===== src/rtl/sram_lsu_pkg.sv =====
// sram_lsu_pkg: access-size and FSM encodings shared by the load/store unit
package sram_lsu_pkg;
  typedef enum logic [1:0] {SZ_B = 2'd0, SZ_H = 2'd1, SZ_W = 2'd2, SZ_D = 2'd3} size_e;
  typedef enum logic [1:0] {IDLE = 2'd0, RD_WAIT = 2'd1, RESP = 2'd2} state_e;
  function automatic logic [2:0] align_mask(input logic [1:0] size);
    return size == SZ_B ? 3'd0 : size == SZ_H ? 3'd1 : size == SZ_W ? 3'd3 : 3'd7;
  endfunction
endpackage


===== src/rtl/sram_lsu_if.sv =====
// sram_lsu_if: pipeline request/response and sram data-port signals of the load/store unit
interface sram_lsu_if #(parameter int ADDR_W = 64);
  logic              req_valid;
  logic              req_ready;
  logic              req_wen;
  logic [1:0]        req_size;
  logic              req_signed;
  logic [ADDR_W-1:0] req_addr;
  logic [63:0]       req_wdata;
  logic              resp_valid;
  logic              resp_ready;
  logic [63:0]       resp_rdata;
  logic              resp_err;
  logic              sram_en;
  logic [7:0]        sram_we;
  logic [ADDR_W-1:0] sram_addr;
  logic [63:0]       sram_wdata;
  logic [63:0]       sram_rdata;
  modport master (
    output req_valid, req_wen, req_size, req_signed, req_addr, req_wdata, resp_ready, sram_rdata,
    input  req_ready, resp_valid, resp_rdata, resp_err, sram_en, sram_we, sram_addr, sram_wdata
  );
  modport slave (
    input  req_valid, req_wen, req_size, req_signed, req_addr, req_wdata, resp_ready, sram_rdata,
    output req_ready, resp_valid, resp_rdata, resp_err, sram_en, sram_we, sram_addr, sram_wdata
  );
endinterface


===== src/rtl/sram_lsu_align.sv =====
// sram_lsu_align: byte-lane strobe/data shift for stores, shift and sign/zero extend for loads
module sram_lsu_align
  import sram_lsu_pkg::*;
(
  input  logic [1:0]  i_st_size,
  input  logic [2:0]  i_st_off,
  input  logic [63:0] i_st_data,
  output logic [7:0]  o_st_we,
  output logic [63:0] o_st_data,
  input  logic [1:0]  i_ld_size,
  input  logic [2:0]  i_ld_off,
  input  logic        i_ld_signed,
  input  logic [63:0] i_ld_data,
  output logic [63:0] o_ld_data
);
  logic [7:0]  w_mask;
  logic [63:0] w_sh;
  always_comb begin
    w_mask = i_st_size == SZ_B ? 8'h01 : i_st_size == SZ_H ? 8'h03 : i_st_size == SZ_W ? 8'h0F : 8'hFF;
    o_st_we = w_mask << i_st_off;
    o_st_data = i_st_data << {i_st_off, 3'b0};
    w_sh = i_ld_data >> {i_ld_off, 3'b0};
    o_ld_data = i_ld_size == SZ_B ? {{56{i_ld_signed & w_sh[7]}}, w_sh[7:0]}
              : i_ld_size == SZ_H ? {{48{i_ld_signed & w_sh[15]}}, w_sh[15:0]}
              : i_ld_size == SZ_W ? {{32{i_ld_signed & w_sh[31]}}, w_sh[31:0]}
              : w_sh;
  end
endmodule


===== src/rtl/sram_lsu.sv =====
// sram_lsu: single-outstanding load/store initiator for the data sram with misalignment errors
module sram_lsu
  import sram_lsu_pkg::*;
#(
  parameter int ADDR_W          = 64,
  parameter bit ERR_ON_MISALIGN = 1'b1
) (
  input logic       clk,
  input logic       rst,
  sram_lsu_if.slave lsu
);
  state_e      r_state;
  state_e      w_next;
  logic [2:0]  r_off;
  logic [1:0]  r_size;
  logic        r_signed;
  logic        r_err;
  logic [63:0] r_rdata;
  logic [2:0]  w_off;
  logic        w_acc;
  logic        w_err;
  logic        w_go;
  logic [7:0]  w_we;
  logic [63:0] w_wdata;
  logic [63:0] w_ldata;
  assign w_off = lsu.req_addr[2:0];
  sram_lsu_align u_align (
    .i_st_size   (lsu.req_size),
    .i_st_off    (w_off),
    .i_st_data   (lsu.req_wdata),
    .o_st_we     (w_we),
    .o_st_data   (w_wdata),
    .i_ld_size   (r_size),
    .i_ld_off    (r_off),
    .i_ld_signed (r_signed),
    .i_ld_data   (lsu.sram_rdata),
    .o_ld_data   (w_ldata)
  );
  always_ff @(posedge clk) begin
    if (rst) r_state <= IDLE;
    else r_state <= w_next;
  end
  // sram outputs only carry the request in its accept cycle; errors never reach the sram
  always_comb begin
    lsu.req_ready = r_state == IDLE && !rst;
    w_acc = lsu.req_valid && r_state == IDLE && !rst;
    w_err = ERR_ON_MISALIGN && (w_off & align_mask(lsu.req_size)) != 3'd0;
    w_go = w_acc && !w_err;
    lsu.sram_en = w_go;
    lsu.sram_we = w_go && lsu.req_wen ? w_we : 8'h00;
    lsu.sram_addr = w_go ? {lsu.req_addr[ADDR_W-1:3], 3'b0} : '0;
    lsu.sram_wdata = w_go && lsu.req_wen ? w_wdata : 64'h0;
    w_next = r_state == IDLE ? (!w_acc ? IDLE : (w_err || lsu.req_wen) ? RESP : RD_WAIT)
           : r_state == RD_WAIT ? RESP
           : lsu.resp_ready ? IDLE : RESP;
    lsu.resp_valid = r_state == RESP;
    lsu.resp_rdata = r_rdata;
    lsu.resp_err = r_err;
  end
  always_ff @(posedge clk) begin
    if (rst) begin
      r_off <= 3'd0;
      r_size <= 2'd0;
      r_signed <= 1'b0;
      r_err <= 1'b0;
      r_rdata <= 64'h0;
    end else if (w_acc) begin
      r_off <= w_off;
      r_size <= lsu.req_size;
      r_signed <= lsu.req_signed;
      r_err <= w_err;
      r_rdata <= 64'h0;
    end else if (r_state == RD_WAIT) begin
      r_rdata <= w_ldata;
    end
  end
endmodule

===== src/flat_wrapper.sv =====
// flat-port wrapper written by rule: the top's interface ports become plain ports
module sram_lsu_flat import sram_lsu_pkg::*;
#(
  parameter int ADDR_W          = 64,
  parameter bit ERR_ON_MISALIGN = 1'b1
)
  (clk, rst, lsu_req_valid, lsu_req_wen, lsu_req_size, lsu_req_signed, lsu_req_addr, lsu_req_wdata, lsu_resp_ready, lsu_sram_rdata, lsu_req_ready, lsu_resp_valid, lsu_resp_rdata, lsu_resp_err, lsu_sram_en, lsu_sram_we, lsu_sram_addr, lsu_sram_wdata);
  sram_lsu_if #(.ADDR_W(ADDR_W)) lsu_i ();
  input logic clk;
  input logic rst;
  input wire logic [$bits(lsu_i.req_valid)-1:0] lsu_req_valid;
  input wire logic [$bits(lsu_i.req_wen)-1:0] lsu_req_wen;
  input wire logic [$bits(lsu_i.req_size)-1:0] lsu_req_size;
  input wire logic [$bits(lsu_i.req_signed)-1:0] lsu_req_signed;
  input wire logic [$bits(lsu_i.req_addr)-1:0] lsu_req_addr;
  input wire logic [$bits(lsu_i.req_wdata)-1:0] lsu_req_wdata;
  input wire logic [$bits(lsu_i.resp_ready)-1:0] lsu_resp_ready;
  input wire logic [$bits(lsu_i.sram_rdata)-1:0] lsu_sram_rdata;
  output wire logic [$bits(lsu_i.req_ready)-1:0] lsu_req_ready;
  output wire logic [$bits(lsu_i.resp_valid)-1:0] lsu_resp_valid;
  output wire logic [$bits(lsu_i.resp_rdata)-1:0] lsu_resp_rdata;
  output wire logic [$bits(lsu_i.resp_err)-1:0] lsu_resp_err;
  output wire logic [$bits(lsu_i.sram_en)-1:0] lsu_sram_en;
  output wire logic [$bits(lsu_i.sram_we)-1:0] lsu_sram_we;
  output wire logic [$bits(lsu_i.sram_addr)-1:0] lsu_sram_addr;
  output wire logic [$bits(lsu_i.sram_wdata)-1:0] lsu_sram_wdata;
  assign lsu_i.req_valid = lsu_req_valid;
  assign lsu_i.req_wen = lsu_req_wen;
  assign lsu_i.req_size = lsu_req_size;
  assign lsu_i.req_signed = lsu_req_signed;
  assign lsu_i.req_addr = lsu_req_addr;
  assign lsu_i.req_wdata = lsu_req_wdata;
  assign lsu_i.resp_ready = lsu_resp_ready;
  assign lsu_i.sram_rdata = lsu_sram_rdata;
  assign lsu_req_ready = lsu_i.req_ready;
  assign lsu_resp_valid = lsu_i.resp_valid;
  assign lsu_resp_rdata = lsu_i.resp_rdata;
  assign lsu_resp_err = lsu_i.resp_err;
  assign lsu_sram_en = lsu_i.sram_en;
  assign lsu_sram_we = lsu_i.sram_we;
  assign lsu_sram_addr = lsu_i.sram_addr;
  assign lsu_sram_wdata = lsu_i.sram_wdata;
  sram_lsu #(.ADDR_W(ADDR_W), .ERR_ON_MISALIGN(ERR_ON_MISALIGN)) u_core (.clk(clk), .rst(rst), .lsu(lsu_i));
endmodule

===== config.mk =====
export PLATFORM = ihp-sg13g2
export DESIGN_NAME = sram_lsu_flat
export DESIGN_NICKNAME = d
export VERILOG_FILES = /design/src/rtl/sram_lsu_pkg.sv /design/src/rtl/sram_lsu_if.sv /design/src/rtl/sram_lsu_align.sv /design/src/rtl/sram_lsu.sv /design/src/flat_wrapper.sv
export SDC_FILE = /design/constraint.sdc
export NUM_CORES = 1
export LEC_CHECK = 0
export BUFFER_PORTS_ARGS = -buffer_cell sg13g2_buf_4
export CORE_ASPECT_RATIO = 0.75
export CORE_MARGIN = 35
export CORE_UTILIZATION = 34
export DETAILED_ROUTE_END_ITERATION = 10
export PLACE_DENSITY = 0.59
export REMOVE_ABC_BUFFERS = 1
export SYNTH_ARGS = -nofsm -noshare
export SYNTH_HDL_FRONTEND = slang
export SYNTH_HIERARCHICAL = 1
export SYNTH_SLANG_ARGS = --single-unit

===== constraint.sdc =====
create_clock -name clk -period 1.9 [get_ports clk]
set_input_delay 0.095 -clock clk [delete_from_list [all_inputs] [get_ports clk]]
set_output_delay 0.095 -clock clk [all_outputs]
set_load 0.01 [all_outputs]

==> flow_metrics.env, run 1 <==
export IMPL_syn_avg_cell_area_um2=12.9
export IMPL_ir_worst_vdd_mv=21.7
export IMPL_gp_congestion=0.636
export IMPL_powerDensity_nw_per_um2=246
export IMPL_floorplan_initialDensity=0.352
export IMPL_drc=0
export IMPL_post_route_util=0.536
export IMPL_dieWidth_um=304
export IMPL_pre_cts_ws_ps=112
export IMPL_layout_cells_most_common_list="buf_4 (401), nand2_1 (211), buf_1 (146), and2_1 (139), a21oi_1 (116)"
export IMPL_cap_violations=0
export IMPL_wire_per_inst_um=35.5
export IMPL_violations="fanout limit"
export IMPL_dpl_hpwl_um=51500
export IMPL_ys_seq_area_frac=0.256
export IMPL_rsz0062_at_grt="false"
export IMPL_fp_coreArea_um2=39800
export IMPL_whs_ps=18.7
export IMPL_grt_max_degree=17
export IMPL_max_freq_mhz=571
export IMPL_worstHoldPathType="in -> reg"
export IMPL_insertion_delay_ps=300
export IMPL_root_buffer="buf_8"
export IMPL_rows=45
export IMPL_dp_cells=1614
export IMPL_critPathRequiredTime_ps=2070
export IMPL_slew_violations=0
export IMPL_clkSinkCount=73
export IMPL_period_needed_ps=1750
export IMPL_startpoint_type="flip-flop"
export IMPL_cp_end_kind="flip-flop"
export IMPL_clk_path_buf_depth=2
export IMPL_outcome="finished, violations left"
export IMPL_synth_top_flop_cell="dfrbpq_1"
export IMPL_relSlewSlack=0.832
export IMPL_ant_nets=0
export IMPL_power_leakage_nw=1310
export IMPL_multiInputGateArea_um2=9170
export IMPL_vias_per_cell=5.68
export IMPL_crit_arrival_ps=1920
export IMPL_cpPeakStageDelay_ps=360
export IMPL_cts_buffers_inserted=17
export IMPL_n_antenna_cell=0
export IMPL_tightestPinTransition_ps=420
export IMPL_drtIter0Drc=456
export IMPL_instances_no_fill=1647
export IMPL_netlist_cell_type_count=30
export IMPL_power_w=0.00523
export IMPL_seq_area_um2=3580
export IMPL_worst_slack_ps=149
export IMPL_wirelength_um=58400
export IMPL_die_h_um=246
export IMPL_critPathMostFrequentCell="buf_1"
export IMPL_area_growth_pct=52.2
export IMPL_final_common_cell="buf_4"
export IMPL_crit_type="reg -> reg"
export IMPL_drive_above_1_share=0.269
export IMPL_setup_viol=0
export IMPL_netlist_area_um2=14000
export IMPL_n_fill_cell=2366
export IMPL_path_cells="buf_1 -> buf_1 -> nor2_1 -> a22oi_1 -> o21ai_1 -> a21o_1 -> nand2_1 -> a21oi_1"
export IMPL_h_tree_depth=4
export IMPL_hold_viol_final=0
export IMPL_overflow=0
export IMPL_critPathMaxFanout=8
export IMPL_syn_inst=1085
export IMPL_tapCellCount=0
export IMPL_dr_pass1_iters=5
export IMPL_nNetsFinal=1842
export IMPL_grtUsageTotal=0.0982
export IMPL_antenna_found_initial=0
export IMPL_slowest_stage="nor2_1"
export IMPL_synth_seq_cells=73
export IMPL_via_count=9363
export IMPL_num_io_pins=404
export IMPL_clkTransAtPathRegs_ps=30
export IMPL_fanout_violations=1
export IMPL_port_buffers=400
export IMPL_fin_skew_ps=6.55
export IMPL_post_route_period_util=0.921
export IMPL_die_area_um2=74800
export IMPL_grt_pass1_vias=9597
export IMPL_ys_warn_count=5
export IMPL_cts_tree="done"
export IMPL_grt_pass1_wl_um=81100
## synth_stat cells, types with 20 or more instances
library cell	n	area (um2)
nand2_1	211	1530
and2_1	139	1260
a22oi_1	25	271
mux4_1	20	762
dfrbpq_1	73	3580
nor2_1	79	573
a21oi_1	116	1050
o21ai_1	71	644
buf_1	66	479
inv_1	20	109
and3_1	22	279
nand3_1	29	263
mux2_1	95	1720
## metrics by stage
stage	cell area, um2	TNS, ps
global placement	20400	0
detailed placement	20400	0
global route	21300	0
CTS	21200	0
floorplan	13400	-56040
finish	21300	0
## report_power, final
group          total (W)  internal (W)  switching [W]
clock network    0.00183       0.00127       0.000562
registers        0.00212       0.00211      0.0000159
logic            0.00128      0.000645       0.000633
total            0.00523       0.00402        0.00121
## worst paths after layout
check                                                 end  depth (start not counted)                 startpoint  slack, ps
worst min-delay path                     u_core/r_size[1]                          3            lsu_req_size[1]         20
worst max-delay path            u_core/lsu.resp_rdata[13]                          8            u_core/r_off[0]        150
worst min register to register  u_core/lsu.resp_rdata[30]                          2  u_core/lsu.resp_rdata[30]        300
worst max register to register  u_core/lsu.resp_rdata[13]                          8            u_core/r_off[0]        150
## registers in the layout, indices dropped and copies added, names as in the netlist
name and flops:
u_core/r_off 3, u_core/lsu.resp_rdata 64, u_core/r_size 2, u_core/r_state 2, u_core/r_signed 1, u_core/lsu.resp_err 1
## cell families (layout without fill, tap and decap cells)
logic type | Yosys count | in the layout | synth area share
buffers and inverters | 123 | 611 | 0.0881
AOI/OAI and AO/OA | 224 | 224 | 0.152
other | 2 | 76 | 0.00104
DFF | 73 | 73 | 0.256
and+or+nand+nor | 548 | 548 | 0.326
muxes | 115 | 115 | 0.178
## per-layer routing
layer	wire, um	GRT usage	vias up	part of all wire
Metal4	1200	0.000725	8	0.021
Metal3	25500	0.158	189	0.44
Metal1	-	-	4768	-
Metal5	149	0.000681	-	0.0026
Metal2	31600	0.241	4398	0.54
## cell type report
| cell class | count | share of cell area |
|---|---|---|
| repair buffers | 567 | 0.333 |
| clock inverters | 7 | 0.00179 |
| tie cells | 76 | 0.0259 |
| clock buffers | 17 | 0.0352 |
| multi-input cells | 887 | 0.431 |
| flip-flops and latches | 73 | 0.168 |
| inverters | 20 | 0.00520 |
## critical path, delay by kind of cell (launching register included)
family          cells  cell delay (ps)
flops               1              250
compound gates      4              600
buf+inv             2              350
simple gates        2              420
## what timing repair did
item,in CTS,in global routing
endpoints found under the setup margin,0,29
hold buffers,3,0
setup buffers,0,6
gates resized for setup,0,1
endpoints found under the hold margin,3,0
(Power assumes the default switching activity.)
==> run 2, diff against run 1 <==
Settings changed: REMOVE_ABC_BUFFERS 1 to unset.
==> run 2 against run 1 <==
Compared with the run above: combinational power is 3% higher; the flow still finishes with violations (fanout limit); fmax is 1.0% lower; clock power hardly changed; final cell count is 0.61% lower; first-iteration DRC count is 5.5% lower; sequential power hardly changed; clock skew is 2.5 ps higher.
==> flow_metrics.env, run 2 (synthesis results as in run 1) <==
export IMPL_outcome="finished, violations left"
export IMPL_violations="fanout limit"
export IMPL_pre_cts_ws_ps=84.3
export IMPL_startpoint_type="flip-flop"
export IMPL_tns_ps=0
export IMPL_grt_pass1_wl_um=84000
export IMPL_wirelength_um=61100
export IMPL_area_growth_pct=51.6
export IMPL_dr_pass1_iters=5
export IMPL_critPathMostFrequentCell="buf_1"
export IMPL_power_leakage_nw=1310
export IMPL_port_buffers=400
export IMPL_pwr_share_comb=0.249
export IMPL_path_cells="buf_2 -> buf_1 -> buf_1 -> mux2_1 -> or2_1 -> nand3_1 -> o21ai_1 -> a21o_1 -> nand2_1 -> a21oi_1"
export IMPL_vias_per_cell=5.82
export IMPL_powerDensity_nw_per_um2=250
export IMPL_setup_viol=0
export IMPL_num_io_pins=404
export IMPL_n_antenna_cell=0
export IMPL_antenna_found_initial=0
export IMPL_nNetsFinal=1832
export IMPL_post_route_period_util=0.931
export IMPL_via_count=9530
export IMPL_rsz0062_at_grt="false"
export IMPL_r2r_start="u_core/r_off[0]"
export IMPL_r2r_end="u_core/lsu.resp_rdata[13]"
export IMPL_worstHoldPathType="in -> reg"
export IMPL_die_area_um2=74800
export IMPL_crit_type="reg -> reg"
export IMPL_path_delay_family="buffers and inverters"
export IMPL_fin_skew_ps=9.03
export IMPL_crit_arrival_ps=1940
export IMPL_p_sw_w=0.00128
export IMPL_tightestPinTransition_ps=367
export IMPL_cts_tree="done"
export IMPL_largest_register_ffs=64
export IMPL_critPathRequiredTime_ps=2070
export IMPL_overflow=0
export IMPL_clkTransAtPathRegs_ps=30
export IMPL_tapCellCount=0
export IMPL_clkSinkCount=73
export IMPL_seq_power_share=0.401
export IMPL_ir_worst_vdd_mv=6.99
export IMPL_cp_end_kind="flip-flop"
export IMPL_cp_buffers_inverters=3
export IMPL_cpPeakStageDelay_ps=270
export IMPL_slew_violations=0
export IMPL_n_fill_cell=2410
export IMPL_grtUsageTotal=0.102
export IMPL_insertion_delay_ps=300
export IMPL_cp_endpoint="u_core/lsu.resp_rdata[13]"
export IMPL_clk_path_buf_depth=2
export IMPL_cap_violations=0
export IMPL_ant_nets=0
export IMPL_cts_buffers_inserted=17
export IMPL_p_int_w=0.00402
export IMPL_wire_per_inst_um=37.3
export IMPL_worst_path_stages=10
export IMPL_die_h_um=246
export IMPL_r2r_slack_ps=130
export IMPL_h_tree_depth=4
export IMPL_slowest_stage="dfrbpq_1"
export IMPL_fp_coreArea_um2=39800
export IMPL_drc=0
export IMPL_p_sw_frac=0.241
export IMPL_grt_max_degree=17
export IMPL_wl_metal2_um=32100
export IMPL_drtIter0Drc=431
export IMPL_gp_congestion=0.604
export IMPL_root_buffer="buf_8"
export IMPL_layout_cells_most_common_list="buf_4 (403), nand2_1 (211), buf_1 (141), and2_1 (139), a21oi_1 (116)"
export IMPL_p_clk_frac=0.350
export IMPL_floorplan_initialDensity=0.352
export IMPL_wl_metal3_um=26800
export IMPL_relSlewSlack=0.854
export IMPL_period_needed_ps=1770
export IMPL_final_common_cell="buf_4"
export IMPL_grt_pass1_vias=9732
export IMPL_routed_wl_metal4_um=2200
export IMPL_hold_viol_final=0
export IMPL_worst_slack_ps=132
export IMPL_startpoint="u_core/r_off[0]"
export IMPL_dieWidth_um=304
export IMPL_critPathMaxFanout=8
export IMPL_ctsResizeCount=0
export IMPL_fanout_violations=1
export IMPL_drive_above_1_share=0.268
export IMPL_max_freq_mhz=566
export IMPL_ff2ff_path_depth=10
export IMPL_rows=45
export IMPL_dpl_hpwl_um=54700
[run 2: changes by cell type in the layout (fill, tap and decap cells not counted)]
cell / delta
inv_1: +1
dlygate4sd3_1: -1
buf_4: +2
inv_2: -1
buf_2: -6
buf_1: -5
[run 2: timing repair]
action	in CTS	in global routing
hold buffers	2	0
hold endpoints to repair	2	0
endpoints found under the setup margin	0	11
setup buffers	0	1
[run 2: routing by layer]
layer	GRT usage	up-vias	part of all wire
Metal2	0.251	4479	0.53
Metal4	0.000836	6	0.036
Metal1	-	4748	-
Metal5	0	-	0.00043
Metal3	0.165	297	0.44
[run 2: area by class of cell]
| cell class | count | area, um2 | area share |
|---|---|---|---|
| clock buffers | 17 | 749 | 0.0353 |
| clock inverters | 7 | 38.1 | 0.00180 |
| inverters | 20 | 109 | 0.00513 |
| multi-input cells | 887 | 9170 | 0.432 |
| flip-flops and latches | 73 | 3580 | 0.169 |
| tie cells | 76 | 552 | 0.0260 |
| repair buffers | 557 | 7020 | 0.331 |
[run 2: worst min-delay path by stage]
stage / start / end / depth (start not counted)
after global placement: rst / u_core/lsu.resp_err / 2
final: lsu_req_size[1] / u_core/r_size[1] / 3
after detailed placement: rst / u_core/lsu.resp_err / 2
after global routing: lsu_req_size[1] / u_core/r_size[1] / 3
after CTS: lsu_req_size[1] / u_core/r_size[1] / 3
after floorplan: rst / u_core/lsu.resp_err / 1
[run 2: worst register-to-register path: stages, from the launching register on]
cell      delay (ps)
dfrbpq_1         270
buf_2            190
buf_1            200
buf_1            260
mux2_1           230
or2_1            110
nand3_1           40
o21ai_1          110
a21o_1           160
nand2_1           40
a21oi_1           50
[run 2: power by group through the flow]
stage	logic, W	clock network [W]	registers (W)
6_report	0.00132	0.00186	0.00212
5_1_grt	0.00142	0.00194	0.00213
4_1_cts	0.00130	0.00187	0.00212
3_5_place_dp	0.00129	0	0.00214
3_3_place_gp	0.00129	0	0.00214
2_1_floorplan	0.000742	0	0.00214
[run 2: through the flow]
| step | power [W] | area, um2 | instances | hold slack [ps] | utilization |
|---|---|---|---|---|---|
| after CTS | 0.00530 | 21200 | 1636 | 13.8 | 0.533 |
| after detailed placement | 0.00343 | 20400 | 1610 | 260 | 0.513 |
| after floorplan | 0.00288 | 14500 | 1159 | 151 | - |
| after global placement | 0.00343 | 20400 | 1610 | 255 | 0.513 |
| after global routing | 0.00548 | 21200 | 1637 | 8.48 | 0.534 |
| final | 0.00530 | 21200 | 1637 | 12.5 | 0.534 |
==> run 3, diff against run 2 <==
Settings changed: CORE_UTILIZATION 34 to 55, PLACE_DENSITY 0.59 to 0.9.
Clock period 1.9 ns to 2.05 ns, I/O delays scaled along.
==> run 3 against run 2 <==
Compared with the run above: the run still ends with fanout limit unresolved; clock power down 7%; combinational power fell by 6%; largest power group unchanged; register-to-register slack better by 40 ps.
==> flow_metrics.env, run 3 (synthesis results as in run 1) <==
export IMPL_grt_pass1_wl_um=89200
export IMPL_h_tree_depth=4
export IMPL_ff2ff_path_depth=10
export IMPL_cp_buffers_inverters=4
export IMPL_cts_tree="done"
export IMPL_slowest_stage="buf_1"
export IMPL_path_cells="buf_2 -> buf_1 -> buf_1 -> buf_1 -> mux2_1 -> a22oi_1 -> o21ai_1 -> a21o_1 -> nand2_1 -> a21oi_1"
export IMPL_crit_type="reg -> reg"
export IMPL_r2r_slack_ps=170
export IMPL_rows=35
export IMPL_drtIter0Drc=1001
export IMPL_relSlewSlack=0.808
export IMPL_clk_path_buf_depth=2
export IMPL_r2r_start="u_core/r_off[0]"
export IMPL_holdPathStages=3
export IMPL_instances_no_fill=1626
export IMPL_port_buffers=400
export IMPL_cap_violations=0
export IMPL_n_antenna_cell=0
export IMPL_power_w=0.00494
export IMPL_post_route_period_util=0.916
export IMPL_ctsResizeCount=0
export IMPL_overflow=0
export IMPL_wirelength_um=65400
export IMPL_via_count=10500
export IMPL_fin_area_um2=21100
export IMPL_cp_end_kind="flip-flop"
export IMPL_hold_viol_final=0
export IMPL_largest_register_ffs=64
export IMPL_multiInputGateArea_um2=9170
export IMPL_n_fill_cell=894
export IMPL_dpl_hpwl_um=56400
export IMPL_violations="fanout limit"
export IMPL_setup_viol=0
export IMPL_rsz0062_at_grt="false"
export IMPL_critPathRequiredTime_ps=2220
export IMPL_num_io_pins=404
export IMPL_area_growth_pct=50.7
export IMPL_startpoint_type="flip-flop"
export IMPL_crit_arrival_ps=2050
export IMPL_critPathMostFrequentCell="buf_1"
export IMPL_cts_buffers_inserted=17
export IMPL_grtUsageTotal=0.156
export IMPL_worst_path_stages=10
export IMPL_power_leakage_nw=413
export IMPL_ir_worst_vdd_mv=13.8
export IMPL_clkTransAtPathRegs_ps=30
export IMPL_startpoint="u_core/r_off[0]"
export IMPL_max_freq_mhz=533
export IMPL_seq_area_um2=3580
export IMPL_grt_max_degree=17
export IMPL_final_common_cell="buf_4"
export IMPL_period_needed_ps=1880
export IMPL_critPathMaxFanout=8
export IMPL_fanout_violations=1
export IMPL_dieWidth_um=254
export IMPL_tapCellCount=0
export IMPL_gp_congestion=0.650
export IMPL_layout_cells_most_common_list="buf_4 (400), nand2_1 (211), and2_1 (139), buf_1 (138), a21oi_1 (116)"
export IMPL_whs_ps=9.54
export IMPL_worstHoldStart="lsu_req_signed"
export IMPL_insertion_delay_ps=310
export IMPL_die_area_um2=52900
export IMPL_outcome="finished, violations left"
export IMPL_place_area_um2=20300
export IMPL_tns_ps=0
export IMPL_fin_skew_ps=10.6
export IMPL_path_delay_family="buffers and inverters"
export IMPL_fp_coreArea_um2=24300
export IMPL_clkSinkCount=73
export IMPL_dp_cells=1600
export IMPL_tightestPinTransition_ps=483
export IMPL_wire_per_inst_um=40.2
export IMPL_root_buffer="buf_8"
export IMPL_floorplan_initialDensity=0.575
export IMPL_nNetsFinal=1821
export IMPL_antenna_found_initial=0
export IMPL_die_h_um=208
export IMPL_grt_pass1_vias=10200
export IMPL_slew_violations=0
export IMPL_worstHoldPathType="in -> reg"
export IMPL_drc=0
export IMPL_ant_nets=0
export IMPL_cpPeakStageDelay_ps=250
export IMPL_drive_above_1_share=0.264
export IMPL_dr_pass1_iters=5
export IMPL_powerDensity_nw_per_um2=234
export IMPL_vias_per_cell=6.49
[run 3: per-layer routing]
layer / vias up / global-route usage / wire length (um)
Metal5: - / 0.000709 / 420
Metal4: 46 / 0.00949 / 4250
Metal3: 741 / 0.263 / 30000
Metal2: 5023 / 0.365 / 30700
Metal1: 4736 / - / -
[run 3: tightest hold or removal path, cell delays in order]
cell and delay [ps]:
buf_4 60, a22oi_1 70, inv_1 40
[run 3: worst paths after layout]
path,endpoint
max,u_core/lsu.resp_rdata[11]
min reg2reg,u_core/lsu.resp_rdata[3]
min,u_core/r_signed
max reg2reg,u_core/lsu.resp_rdata[11]
[run 3: cell type report]
type	instances	share of cell area
multi-input combinational	887	0.435
timing repair buffer	546	0.327
sequential	73	0.170
clock buffer	17	0.0355
tie	76	0.0262
inverter	20	0.00516
clock inverter	7	0.00181
[run 3: timing repair]
item	CTS	global route
endpoints found under the hold margin	2	0
hold buffers	2	0
setup buffers	0	0
setup endpoints to repair	0	0
[run 3: power breakdown]
group / internal, W / switching [W]
Sequential: 0.00195 / 0.0000150
Combinational: 0.000590 / 0.000653
Clock: 0.00118 / 0.000548
[run 3: stage by stage]
step,setup WS (ps),utilization
3_5_place_dp,318,0.833
3_3_place_gp,354,0.833
6_report,173,0.867
4_1_cts,215,0.867
2_1_floorplan,627,-
5_1_grt,95.1,0.867
